==> config.mk <==
export PLATFORM = asap7
export DESIGN_NAME = rysy_bus_fabric
export DESIGN_NICKNAME = d
export VERILOG_FILES = /design/src/rtl/rysy_bus_fabric_pkg.sv /design/src/rtl/rysy_bus_fabric_decoder.sv /design/src/rtl/rysy_bus_fabric.sv
export SDC_FILE = /design/constraint.sdc
export NUM_CORES = 1
export LEC_CHECK = 0
export BUFFER_PORTS_ARGS = -buffer_cell BUFx2_ASAP7_75t_R
export CAP_MARGIN = 25
export CORE_UTILIZATION = 25
export CORNER = WC
export DETAILED_ROUTE_END_ITERATION = 12
export GPL_ROUTABILITY_DRIVEN = 1
export PLACE_DENSITY_LB_ADDON = 0.3
export SLEW_MARGIN = 20
export SYNTH_ARGS = -nofsm -noshare
export SYNTH_HDL_FRONTEND = slang
export SYNTH_SLANG_ARGS = --single-unit
==> constraint.sdc <==
# times in ps, capacitances in fF
create_clock -name clk -period 567 [get_ports clk]
set_clock_uncertainty 5 [all_clocks]
set_input_delay 113.4 -clock clk [delete_from_list [all_inputs] [get_ports clk]]
set_output_delay 113.4 -clock clk [all_outputs]
set_load 0.5 [all_outputs]
==> src/rtl/rysy_bus_fabric_pkg.sv <==
// rysy_bus_fabric_pkg: shared FSM states and bus geometry for the rysy bus fabric.
package rysy_bus_fabric_pkg;
    localparam int BUS_WIDTH  = 32;
    localparam int BE_W       = 4;
    localparam int MAX_SLAVES = 8;
    typedef enum logic [1:0] {IDLE, WAIT, ERR, RESP} state_t;
endpackage

==> src/rtl/rysy_bus_fabric_decoder.sv <==
// rysy_bus_fabric_decoder: base/mask window match with lowest-index priority.
module rysy_bus_fabric_decoder
    import rysy_bus_fabric_pkg::*;
#(
    parameter int                        WIDTH      = BUS_WIDTH,
    parameter int                        N_SLAVES   = 2,
    parameter int                        IDX_W      = 1,
    parameter logic [N_SLAVES*WIDTH-1:0] SLAVE_BASE = '0,
    parameter logic [N_SLAVES*WIDTH-1:0] SLAVE_MASK = '0
) (
    input  logic [WIDTH-1:0] addr_i,
    output logic             hit_o,
    output logic [IDX_W-1:0] idx_o
);
    // Scanning downwards lets the lowest matching slot overwrite the others.
    always_comb begin
        hit_o = 1'b0;
        idx_o = '0;
        for (int i = N_SLAVES - 1; i >= 0; i--) begin
            if ((addr_i & SLAVE_MASK[i*WIDTH +: WIDTH]) == SLAVE_BASE[i*WIDTH +: WIDTH]) begin
                hit_o = 1'b1;
                idx_o = IDX_W'(i);
            end
        end
    end
endmodule

==> src/rtl/rysy_bus_fabric.sv <==
// rysy_bus_fabric: core-to-N-slave fabric with decode, timeout and error response; RYSY_BUS_STATS_EN adds transfer/error counters.
module rysy_bus_fabric
    import rysy_bus_fabric_pkg::*;
#(
    parameter int                        WIDTH      = BUS_WIDTH,
    parameter int                        N_SLAVES   = 2,
    parameter logic [N_SLAVES*WIDTH-1:0] SLAVE_BASE = {32'h0000_0400, 32'h0000_0000},
    parameter logic [N_SLAVES*WIDTH-1:0] SLAVE_MASK = {32'hFFFF_FC00, 32'hFFFF_FC00},
    parameter int                        TIMEOUT    = 16
) (
    input  logic                      clk,
    input  logic                      rst,
    input  logic                      req_i,
    input  logic                      we_i,
    input  logic [WIDTH-1:0]          addr_i,
    input  logic [WIDTH-1:0]          wdata_i,
    input  logic [BE_W-1:0]           be_i,
    output logic [WIDTH-1:0]          rdata_o,
    output logic                      ready_o,
    output logic                      err_o,
    output logic [WIDTH-1:0]          s_addr_o,
    output logic [WIDTH-1:0]          s_wdata_o,
    output logic [BE_W-1:0]           s_be_o,
    output logic [N_SLAVES-1:0]       s_we_o,
    output logic [N_SLAVES-1:0]       s_re_o,
    input  logic [N_SLAVES*WIDTH-1:0] s_rdata_i,
    input  logic [N_SLAVES-1:0]       s_ready_i
`ifdef RYSY_BUS_STATS_EN
    ,
    output logic [31:0]               stat_xfer_o,
    output logic [31:0]               stat_err_o
`endif
);
    localparam int IDX_W = (N_SLAVES > 1) ? $clog2(N_SLAVES) : 1;

    state_t              state_q, state_d;
    logic                hit;
    logic [IDX_W-1:0]    hit_idx, idx_q, idx_d;
    logic [N_SLAVES-1:0] onehot;
    logic                we_q, we_d;
    logic [7:0]          cnt_q, cnt_d;
    logic [WIDTH-1:0]    rdata_q, rdata_d, s_addr_q, s_addr_d, s_wdata_q, s_wdata_d;
    logic [BE_W-1:0]     s_be_q, s_be_d;
    logic [N_SLAVES-1:0] s_we_q, s_we_d, s_re_q, s_re_d;
    logic                ready_q, ready_d, err_q, err_d;
    logic                accept, sel_ready, timeout;
    logic [WIDTH-1:0]    sel_rdata;

    rysy_bus_fabric_decoder #(
        .WIDTH(WIDTH), .N_SLAVES(N_SLAVES), .IDX_W(IDX_W),
        .SLAVE_BASE(SLAVE_BASE), .SLAVE_MASK(SLAVE_MASK)
    ) u_dec (
        .addr_i(addr_i),
        .hit_o (hit),
        .idx_o (hit_idx)
    );

    // The IDLE cycle that carries an error pulse must not re-accept the still-held request.
    assign accept    = state_q == IDLE && req_i && !ready_q;
    assign onehot    = N_SLAVES'(1) << hit_idx;
    assign sel_ready = s_ready_i[idx_q];
    assign sel_rdata = s_rdata_i[idx_q*WIDTH +: WIDTH];
    assign timeout   = cnt_q == 8'(TIMEOUT - 1);

    always_ff @(posedge clk) begin
        if (rst) state_q <= IDLE;
        else     state_q <= state_d;
    end

    always_comb begin
        state_d = state_q;
        case (state_q)
            IDLE:    state_d = accept ? (hit ? WAIT : ERR) : IDLE;
            WAIT:    state_d = (sel_ready || timeout) ? RESP : WAIT;
            default: state_d = IDLE;
        endcase
    end

    always_comb begin
        idx_d     = idx_q;
        we_d      = we_q;
        s_addr_d  = s_addr_q;
        s_wdata_d = s_wdata_q;
        s_be_d    = s_be_q;
        cnt_d     = cnt_q;
        s_we_d    = '0;
        s_re_d    = '0;
        rdata_d   = '0;
        ready_d   = 1'b0;
        err_d     = 1'b0;
        if (accept && hit) begin
            idx_d     = hit_idx;
            we_d      = we_i;
            s_addr_d  = addr_i;
            s_wdata_d = wdata_i;
            s_be_d    = be_i;
            s_we_d    = we_i ? onehot : '0;
            s_re_d    = we_i ? '0 : onehot;
            cnt_d     = '0;
        end
        if (state_q == WAIT) begin
            ready_d = sel_ready || timeout;
            err_d   = !sel_ready && timeout;
            rdata_d = (sel_ready && !we_q) ? sel_rdata : '0;
            cnt_d   = cnt_q + 8'd1;
        end
        if (state_q == ERR) begin
            ready_d = 1'b1;
            err_d   = 1'b1;
        end
    end

    always_ff @(posedge clk) begin
        if (rst) begin
            idx_q     <= '0;
            we_q      <= 1'b0;
            cnt_q     <= '0;
            rdata_q   <= '0;
            ready_q   <= 1'b0;
            err_q     <= 1'b0;
            s_addr_q  <= '0;
            s_wdata_q <= '0;
            s_be_q    <= '0;
            s_we_q    <= '0;
            s_re_q    <= '0;
        end else begin
            idx_q     <= idx_d;
            we_q      <= we_d;
            cnt_q     <= cnt_d;
            rdata_q   <= rdata_d;
            ready_q   <= ready_d;
            err_q     <= err_d;
            s_addr_q  <= s_addr_d;
            s_wdata_q <= s_wdata_d;
            s_be_q    <= s_be_d;
            s_we_q    <= s_we_d;
            s_re_q    <= s_re_d;
        end
    end

    assign rdata_o   = rdata_q;
    assign ready_o   = ready_q;
    assign err_o     = err_q;
    assign s_addr_o  = s_addr_q;
    assign s_wdata_o = s_wdata_q;
    assign s_be_o    = s_be_q;
    assign s_we_o    = s_we_q;
    assign s_re_o    = s_re_q;

`ifdef RYSY_BUS_STATS_EN
    logic [31:0] stat_xfer_q, stat_err_q;
    always_ff @(posedge clk) begin
        if (rst) begin
            stat_xfer_q <= '0;
            stat_err_q  <= '0;
        end else begin
            stat_xfer_q <= stat_xfer_q + {31'd0, ready_q};
            stat_err_q  <= stat_err_q + {31'd0, ready_q & err_q};
        end
    end
    assign stat_xfer_o = stat_xfer_q;
    assign stat_err_o  = stat_err_q;
`endif
endmodule
==> metrics.md, run 1 <==
| Metric | Value |
|---|---|
| Status | `complete, no violations` |
| Mean post-synth cell area | `roughly 0.13 sq um` |
| Die Y | `between 15 and 20 um` |
| Wire per inst | `roughly 2.0 um` |
| Async set-or-reset flop fraction in the synthesized netlist | `0` |
| Clk sinks | `~120` |
| Initial core utilization | `0.2543` |
| Worst EP required | `661 ps` |
| First-pass GRT wire length | `about 2.9 mm` |
| Final min period | `about 460 ps` |
| 1st-iter DRT viols | `126` |
| Critical path type | `flip-flop to flip-flop` |
| Final hold vios | `0` |
| Crit path max-delay cell type | `DFFHQNx1` |
| Leak | `roughly 1300 nW` |
| Synth Net Count | `between 700 and 800` |
| Ys flop type | `DFFHQNx1` |
| Cell breakdown of the critical path | `AND2x2 -> AO21x1 -> AND4x1 -> BUFx2 -> AND2x2` |
| Wire length on M2 | `about 740 um` |
| Max Freq | `roughly 2200 MHz` |
| Reg2Reg Depth | `5` |
| DR pass1 iterations | `3` |
| Placed Cells | `918` |
| Hold Path Class | `primary input to flip-flop` |
| Crit path top cell by count | `AND2x2` |
| Worst hold stages | `2` |
| Placed instance area | `91.77 sq um` |
| M4 Wirelength | `roughly 240 um` |
| CTS Buf Count | `17` |
| Routed via count | `around 5,700` |
| Largest net degree at the start of global routing | `64` |
| Die Area | `392.4 sq um` |
| Cell Area, Synth | `about 79 sq um` |
| Setup-failing EPs final | `0` |
| Synth-to-layout area growth | `23.70%` |
| Total power | `between 400 and 500 uW` |
| GRT Total Usage | `0.05769` |
| Clock Latency Late Sink | `122 ps` |
| Worst-margin pin slew | `around 180 ps` |
| Slew margin rel. | `0.4322` |
| Port bufs | `243` |
| M3 Wirelength | `around 760 um` |
| CP Launch Type | `flip-flop` |
| Max FO, Critical Path | `32` |
| Gr ovfl total | `0` |
| Register area share after synthesis | `0.4340` |
| Power Density | `between 4000 and 5000 mW/mm^2` |
| Hold Buf Count CTS | `0` |
| Post-Syn Instances | `between 600 and 700` |
| Worst VDD drop | `roughly 0.0017 V` |
| RSZ-0062 raised after global routing | `no` |
| Worst EP arrival | `approximately 550 ps` |
| Vias/cell | `just over 6` |
| Seq cells post-synth | `about 120` |
| Total Wirelength | `~1.9 mm` |
| Post-route setup TNS | `0 ps` |
| TritonCTS clock tree | `done` |
| Std-Cell Rows | `65` |
| Max stage delay on crit path | `149 ps` |
| DP HPWL | `approximately 1.3 mm` |
| Core area | `roughly 310 sq um` |
| Postcts setup bufs | `0` |
| ANT cells | `0` |
| DRC | `0` |
| Min Hold Slack | `roughly 17 ps` |
| Vias in the first global route | `5,773` |
| Clock buffer depth | `2` |
| CTS-repair resized insts | `0` |
| Ports | `between 200 and 250` |
| Die X | `approximately 20 um` |
| Share of layout cells above drive strength 1 | `0.5110` |
| Clock transition at the registers of the reported paths | `between 20 and 25 ps` |
| YS warnings | `1` |
| Slew Limit Fails | `0` |
| Clock root buffer | `BUFx4` |
| Finished Layout Cells | `950` |
| H-tree levels | `4` |
| Final period util | `0.8029` |
| Fin area | `about 100 sq um` |
| Fin nets | `roughly 950` |
| Gpl congestion | `~0.54` |
| Max-cap check violation count | `0` |
| CP endpoint kind | `flip-flop` |
| Synth unique cells | `28` |
| DRT antenna net count | `0` |
[cell families after synthesis]
kind of cell,after synthesis,share of synthesized area
AOI/OAI and AO/OA,100,0.1370
buffers and inverters,213,0.1918
DFF,118,0.4340
and+or+nand+nor,198,0.2372
[registers in the layout, indices dropped and copies added, names as in the netlist]
| name | cells |
|---|---|
| err_o | 1 |
| rdata_o | 32 |
| s_be_o | 4 |
| s_addr_o | 32 |
| we_q | 1 |
| ready_o | 1 |
| s_re_o | 2 |
| idx_q | 1 |
| state_q | 2 |
| cnt_q | 8 |
| s_we_o | 2 |
| s_wdata_o | 32 |
[cells in the final DEF, fill, tap and decap left out, drive strengths merged]
| master | count |
|---|---|
| OA211 | 51 |
| AND4 | 9 |
| AND2 | 71 |
| AO221 | 4 |
| AO31 | 1 |
| AND3 | 10 |
| NAND3 | 1 |
| AND5 | 4 |
| OR3 | 4 |
| NOR3 | 4 |
| NOR2 | 31 |
| OR2 | 3 |
| OA21 | 4 |
| OR5 | 1 |
| INV | 129 |
| OA31 | 1 |
| DFFHQN | 118 |
| AO21 | 37 |
| BUF | 271 |
| NAND2 | 3 |
| AOI21 | 1 |
| CKINVDC | 4 |
| OAI21 | 1 |
| OR4 | 57 |
[layer usage]
| layer | vias to the layer above | GRT usage | share of wire |
|---|---|---|---|
| M3 | 386 | 0.1010 | 0.40 |
| M7 | - | 0 | 0 |
| M6 | 0 | 0 | 0 |
| M2 | 2864 | 0.1266 | 0.40 |
| M4 | 125 | 0.03154 | 0.13 |
| M1 | 2368 | - | - |
| M5 | 0 | 0.02696 | 0.072 |
[per-stage QoR]
step,utilization,worst slack [ps]
global route,0.3146,81.61
finish,0.3146,111.8
CTS,0.3146,99.21
detailed placement,0.2943,66.53
floorplan,-,107.0
global placement,0.2943,70.28
[Yosys cell counts, types with 9 or more instances]
library cell  instances  area, sq um
AO21x1               37        3.237
NOR2x1               31        2.712
INVx1               119        5.205
AND3x1               10       0.8748
OA211x2              51        5.949
DFFHQNx1            118        34.41
BUFx2                36        2.624
AND4x1                9       0.9185
BUFx6f               40        5.832
BUFx3                15        1.312
OR4x1                57        5.817
AND2x2               71        6.211
[area by class of cell]
class | count | area [sq um]
well taps | 130 | 3.791
clock buffers | 20 | 4.214
fillers | 1468 | 213.7
clock inverters | 12 | 2.100
repair buffers | 251 | 18.55
flip-flops and latches | 118 | 34.41
multi-input cells | 298 | 29.67
inverters | 121 | 5.351
[final timing paths]
kind | to | startpoint | slack [ps]
setup / recovery | rdata_o[15] | idx_q | 112
hold / removal | s_we_o[0] | we_i | 17
setup reg to reg | rdata_o[15] | idx_q | 112
hold reg to reg | s_addr_o[16] | s_addr_o[16] | 75
[critical path: cells and delay by family, from the launching register on]
| family | cells | cell delay [ps] |
|---|---|---|
| buffers and inverters | 1 | 87 |
| flip-flops | 1 | 149 |
| AND/OR/NAND/NOR | 3 | 153 |
| AO/OA/AOI/OAI | 1 | 34 |
[power breakdown]
| group | switching, mW | total, mW | internal [mW] |
|---|---|---|---|
| registers | 0.000274 | 0.195 | 0.195 |
| logic | 0.0109 | 0.0274 | 0.0156 |
| clock network | 0.0980 | 0.232 | 0.134 |
| total | 0.109 | 0.454 | 0.344 |
No activity file was read; power rests on OpenSTA's default activity.
==> run 2: changes to the inputs <==
Clock period 567 ps to 460 ps, I/O delays scaled along.
==> metrics.md, run 2 (synthesis results as in run 1) <==
| Metric | Value |
|---|---|
| Leak | `between 1000 and 1500 nW` |
| CTS Buf Count | `17` |
| DRT antenna net count | `0` |
| Vias/cell | `roughly 6.1` |
| CTS-repair resized insts | `0` |
| GRT Total Usage | `0.05874` |
| Final Core Density | `0.3185` |
| Fillers | `1,501` |
| Levels on crit path | `5` |
| Commonest non-fill, non-tap cell in the layout | `BUFx2` |
| Die X | `between 15 and 20 um` |
| Most frequent cells in the layout | `BUFx2 (251), DFFHQNx1 (118), INVx1 (117)` |
| Finished Layout Cells | `960` |
| Crit path top cell by count | `OR4x1` |
| Worst-margin pin slew | `~180 ps` |
| Cell breakdown of the critical path | `INVx2 -> OR4x1 -> BUFx6f -> OR4x1 -> OA211x2` |
| Bufs and invs on worst path | `2` |
| Std-Cell Rows | `65` |
| Die Y | `between 15 and 20 um` |
| Placed instance area | `92.64 sq um` |
| Vias in the first global route | `about 5,700` |
| ANT cells | `0` |
| Slew Limit Fails | `0` |
| Critical path type | `flip-flop to flip-flop` |
| Max stage delay on crit path | `111 ps` |
| Initial core utilization | `0.2543` |
| Worst EP arrival | `~520 ps` |
| Reg2Reg Depth | `5` |
| First-pass GRT wire length | `approximately 2.9 mm` |
| Post-route setup TNS | `0 ps` |
| Port bufs | `between 200 and 250` |
| DRC | `0` |
| CP endpoint kind | `flip-flop` |
| R2R Path Start | `state_q[1]` |
| Die Area | `between 300 and 400 sq um` |
| Clock Latency Late Sink | `around 120 ps` |
| Crit path max-delay cell type | `DFFHQNx1` |
| 1st-iter DRT viols | `around 120` |
| TritonCTS clock tree | `done` |
| Status | `complete, no violations` |
| Clock root buffer | `BUFx4` |
| Gr ovfl total | `0` |
| Hold Path Class | `primary input to flip-flop` |
| Max-cap check violation count | `0` |
| Final min period | `slightly above 400 ps` |
| Total Wirelength | `1.902 mm` |
| Worst VDD drop | `0.002034 V` |
| CP Launch Type | `flip-flop` |
| Gpl congestion | `between 0.5 and 0.6` |
| Synth-to-layout area growth | `25.25%` |
| RSZ-0062 raised after global routing | `no` |
| Max FO, Critical Path | `48` |
| Largest net degree at the start of global routing | `between 40 and 50` |
| DR pass1 iterations | `4` |
| Setup-failing EPs final | `0` |
| Critical path origin | `state_q[1]` |
| Top delay family on crit path | `simple AND/OR/NAND/NOR gates` |
| Core area | `slightly above 300 sq um` |
| DP HPWL | `1.377 mm` |
| Worst EP required | `around 570 ps` |
| HP Start | `rst` |
| H-tree levels | `4` |
| Clk sinks | `roughly 120` |
| Slew margin rel. | `0.4330` |
| Wire per inst | `roughly 2.0 um` |
| Fin nets | `about 960` |
| Clock buffer depth | `2` |
| Share of layout cells above drive strength 1 | `0.5169` |
| Worst hold stages | `2` |
| Final hold vios | `0` |
| Power Density | `between 5000 and 6000 mW/mm^2` |
| Fin area | `a little under 100 sq um` |
| Routed via count | `between 5,000 and 6,000` |
| Ports | `around 240` |
| Placed Cells | `between 900 and 1,000` |
| Max Freq | `2417 MHz` |
| Clock transition at the registers of the reported paths | `between 20 and 25 ps` |
| Final period util | `0.8996` |
## run 2: worst reg2reg max path: stages, from the launching register on
cell and delay, ps:
DFFHQNx1 111, INVx2 35, OR4x1 65, BUFx6f 54, OR4x1 80, OA211x2 55
## run 2: worst paths after layout
check                                    end  slack [ps]
worst max-delay path            s_wdata_o[8]          46
worst min-delay path                   err_o          11
worst max register to register  s_wdata_o[8]          46
worst min register to register  s_addr_o[24]          74
## run 2: cell type report
type,instances,area (sq um),share of cell area
flip-flops and latches,118,34.41,0.3465
multi-input cells,298,29.67,0.2988
repair buffers,261,19.57,0.1970
clock buffers,24,5.511,0.05550
inverters,121,5.351,0.05388
well taps,130,3.791,0.03817
clock inverters,8,1.006,0.01013
## run 2: where the power goes
group / internal [mW] / switching, mW
logic: 0.0199 / 0.0139
registers: 0.240 / 0.000341
clock network: 0.208 / 0.111
## run 2: timing repair
item	CTS	global route
hold buffers	1	1
setup buffers	0	0
endpoints found under the hold margin	2	2
## run 2: per-layer routing
layer  wire (um)  GRT usage  vias to the layer above
M7             0          0                        -
M5           133    0.02685                        0
M3           771    0.09984                      381
M1             -          -                     2388
M2           753     0.1319                     2985
M4           244    0.03325                      125
M6             0          0                        0
## run 2: per-stage QoR
stage / setup WS (ps) / hold slack [ps] / total power, mW
floorplan: 21.43 / 71.97 / 0.2655
finish: 46.18 / 11.39 / 0.5945
CTS: 50.08 / 1.369 / 0.6015
global route: 34.19 / 1.129 / 0.6126
detailed placement: 10.97 / 74.18 / 0.2832
global placement: 13.13 / 74.81 / 0.2833
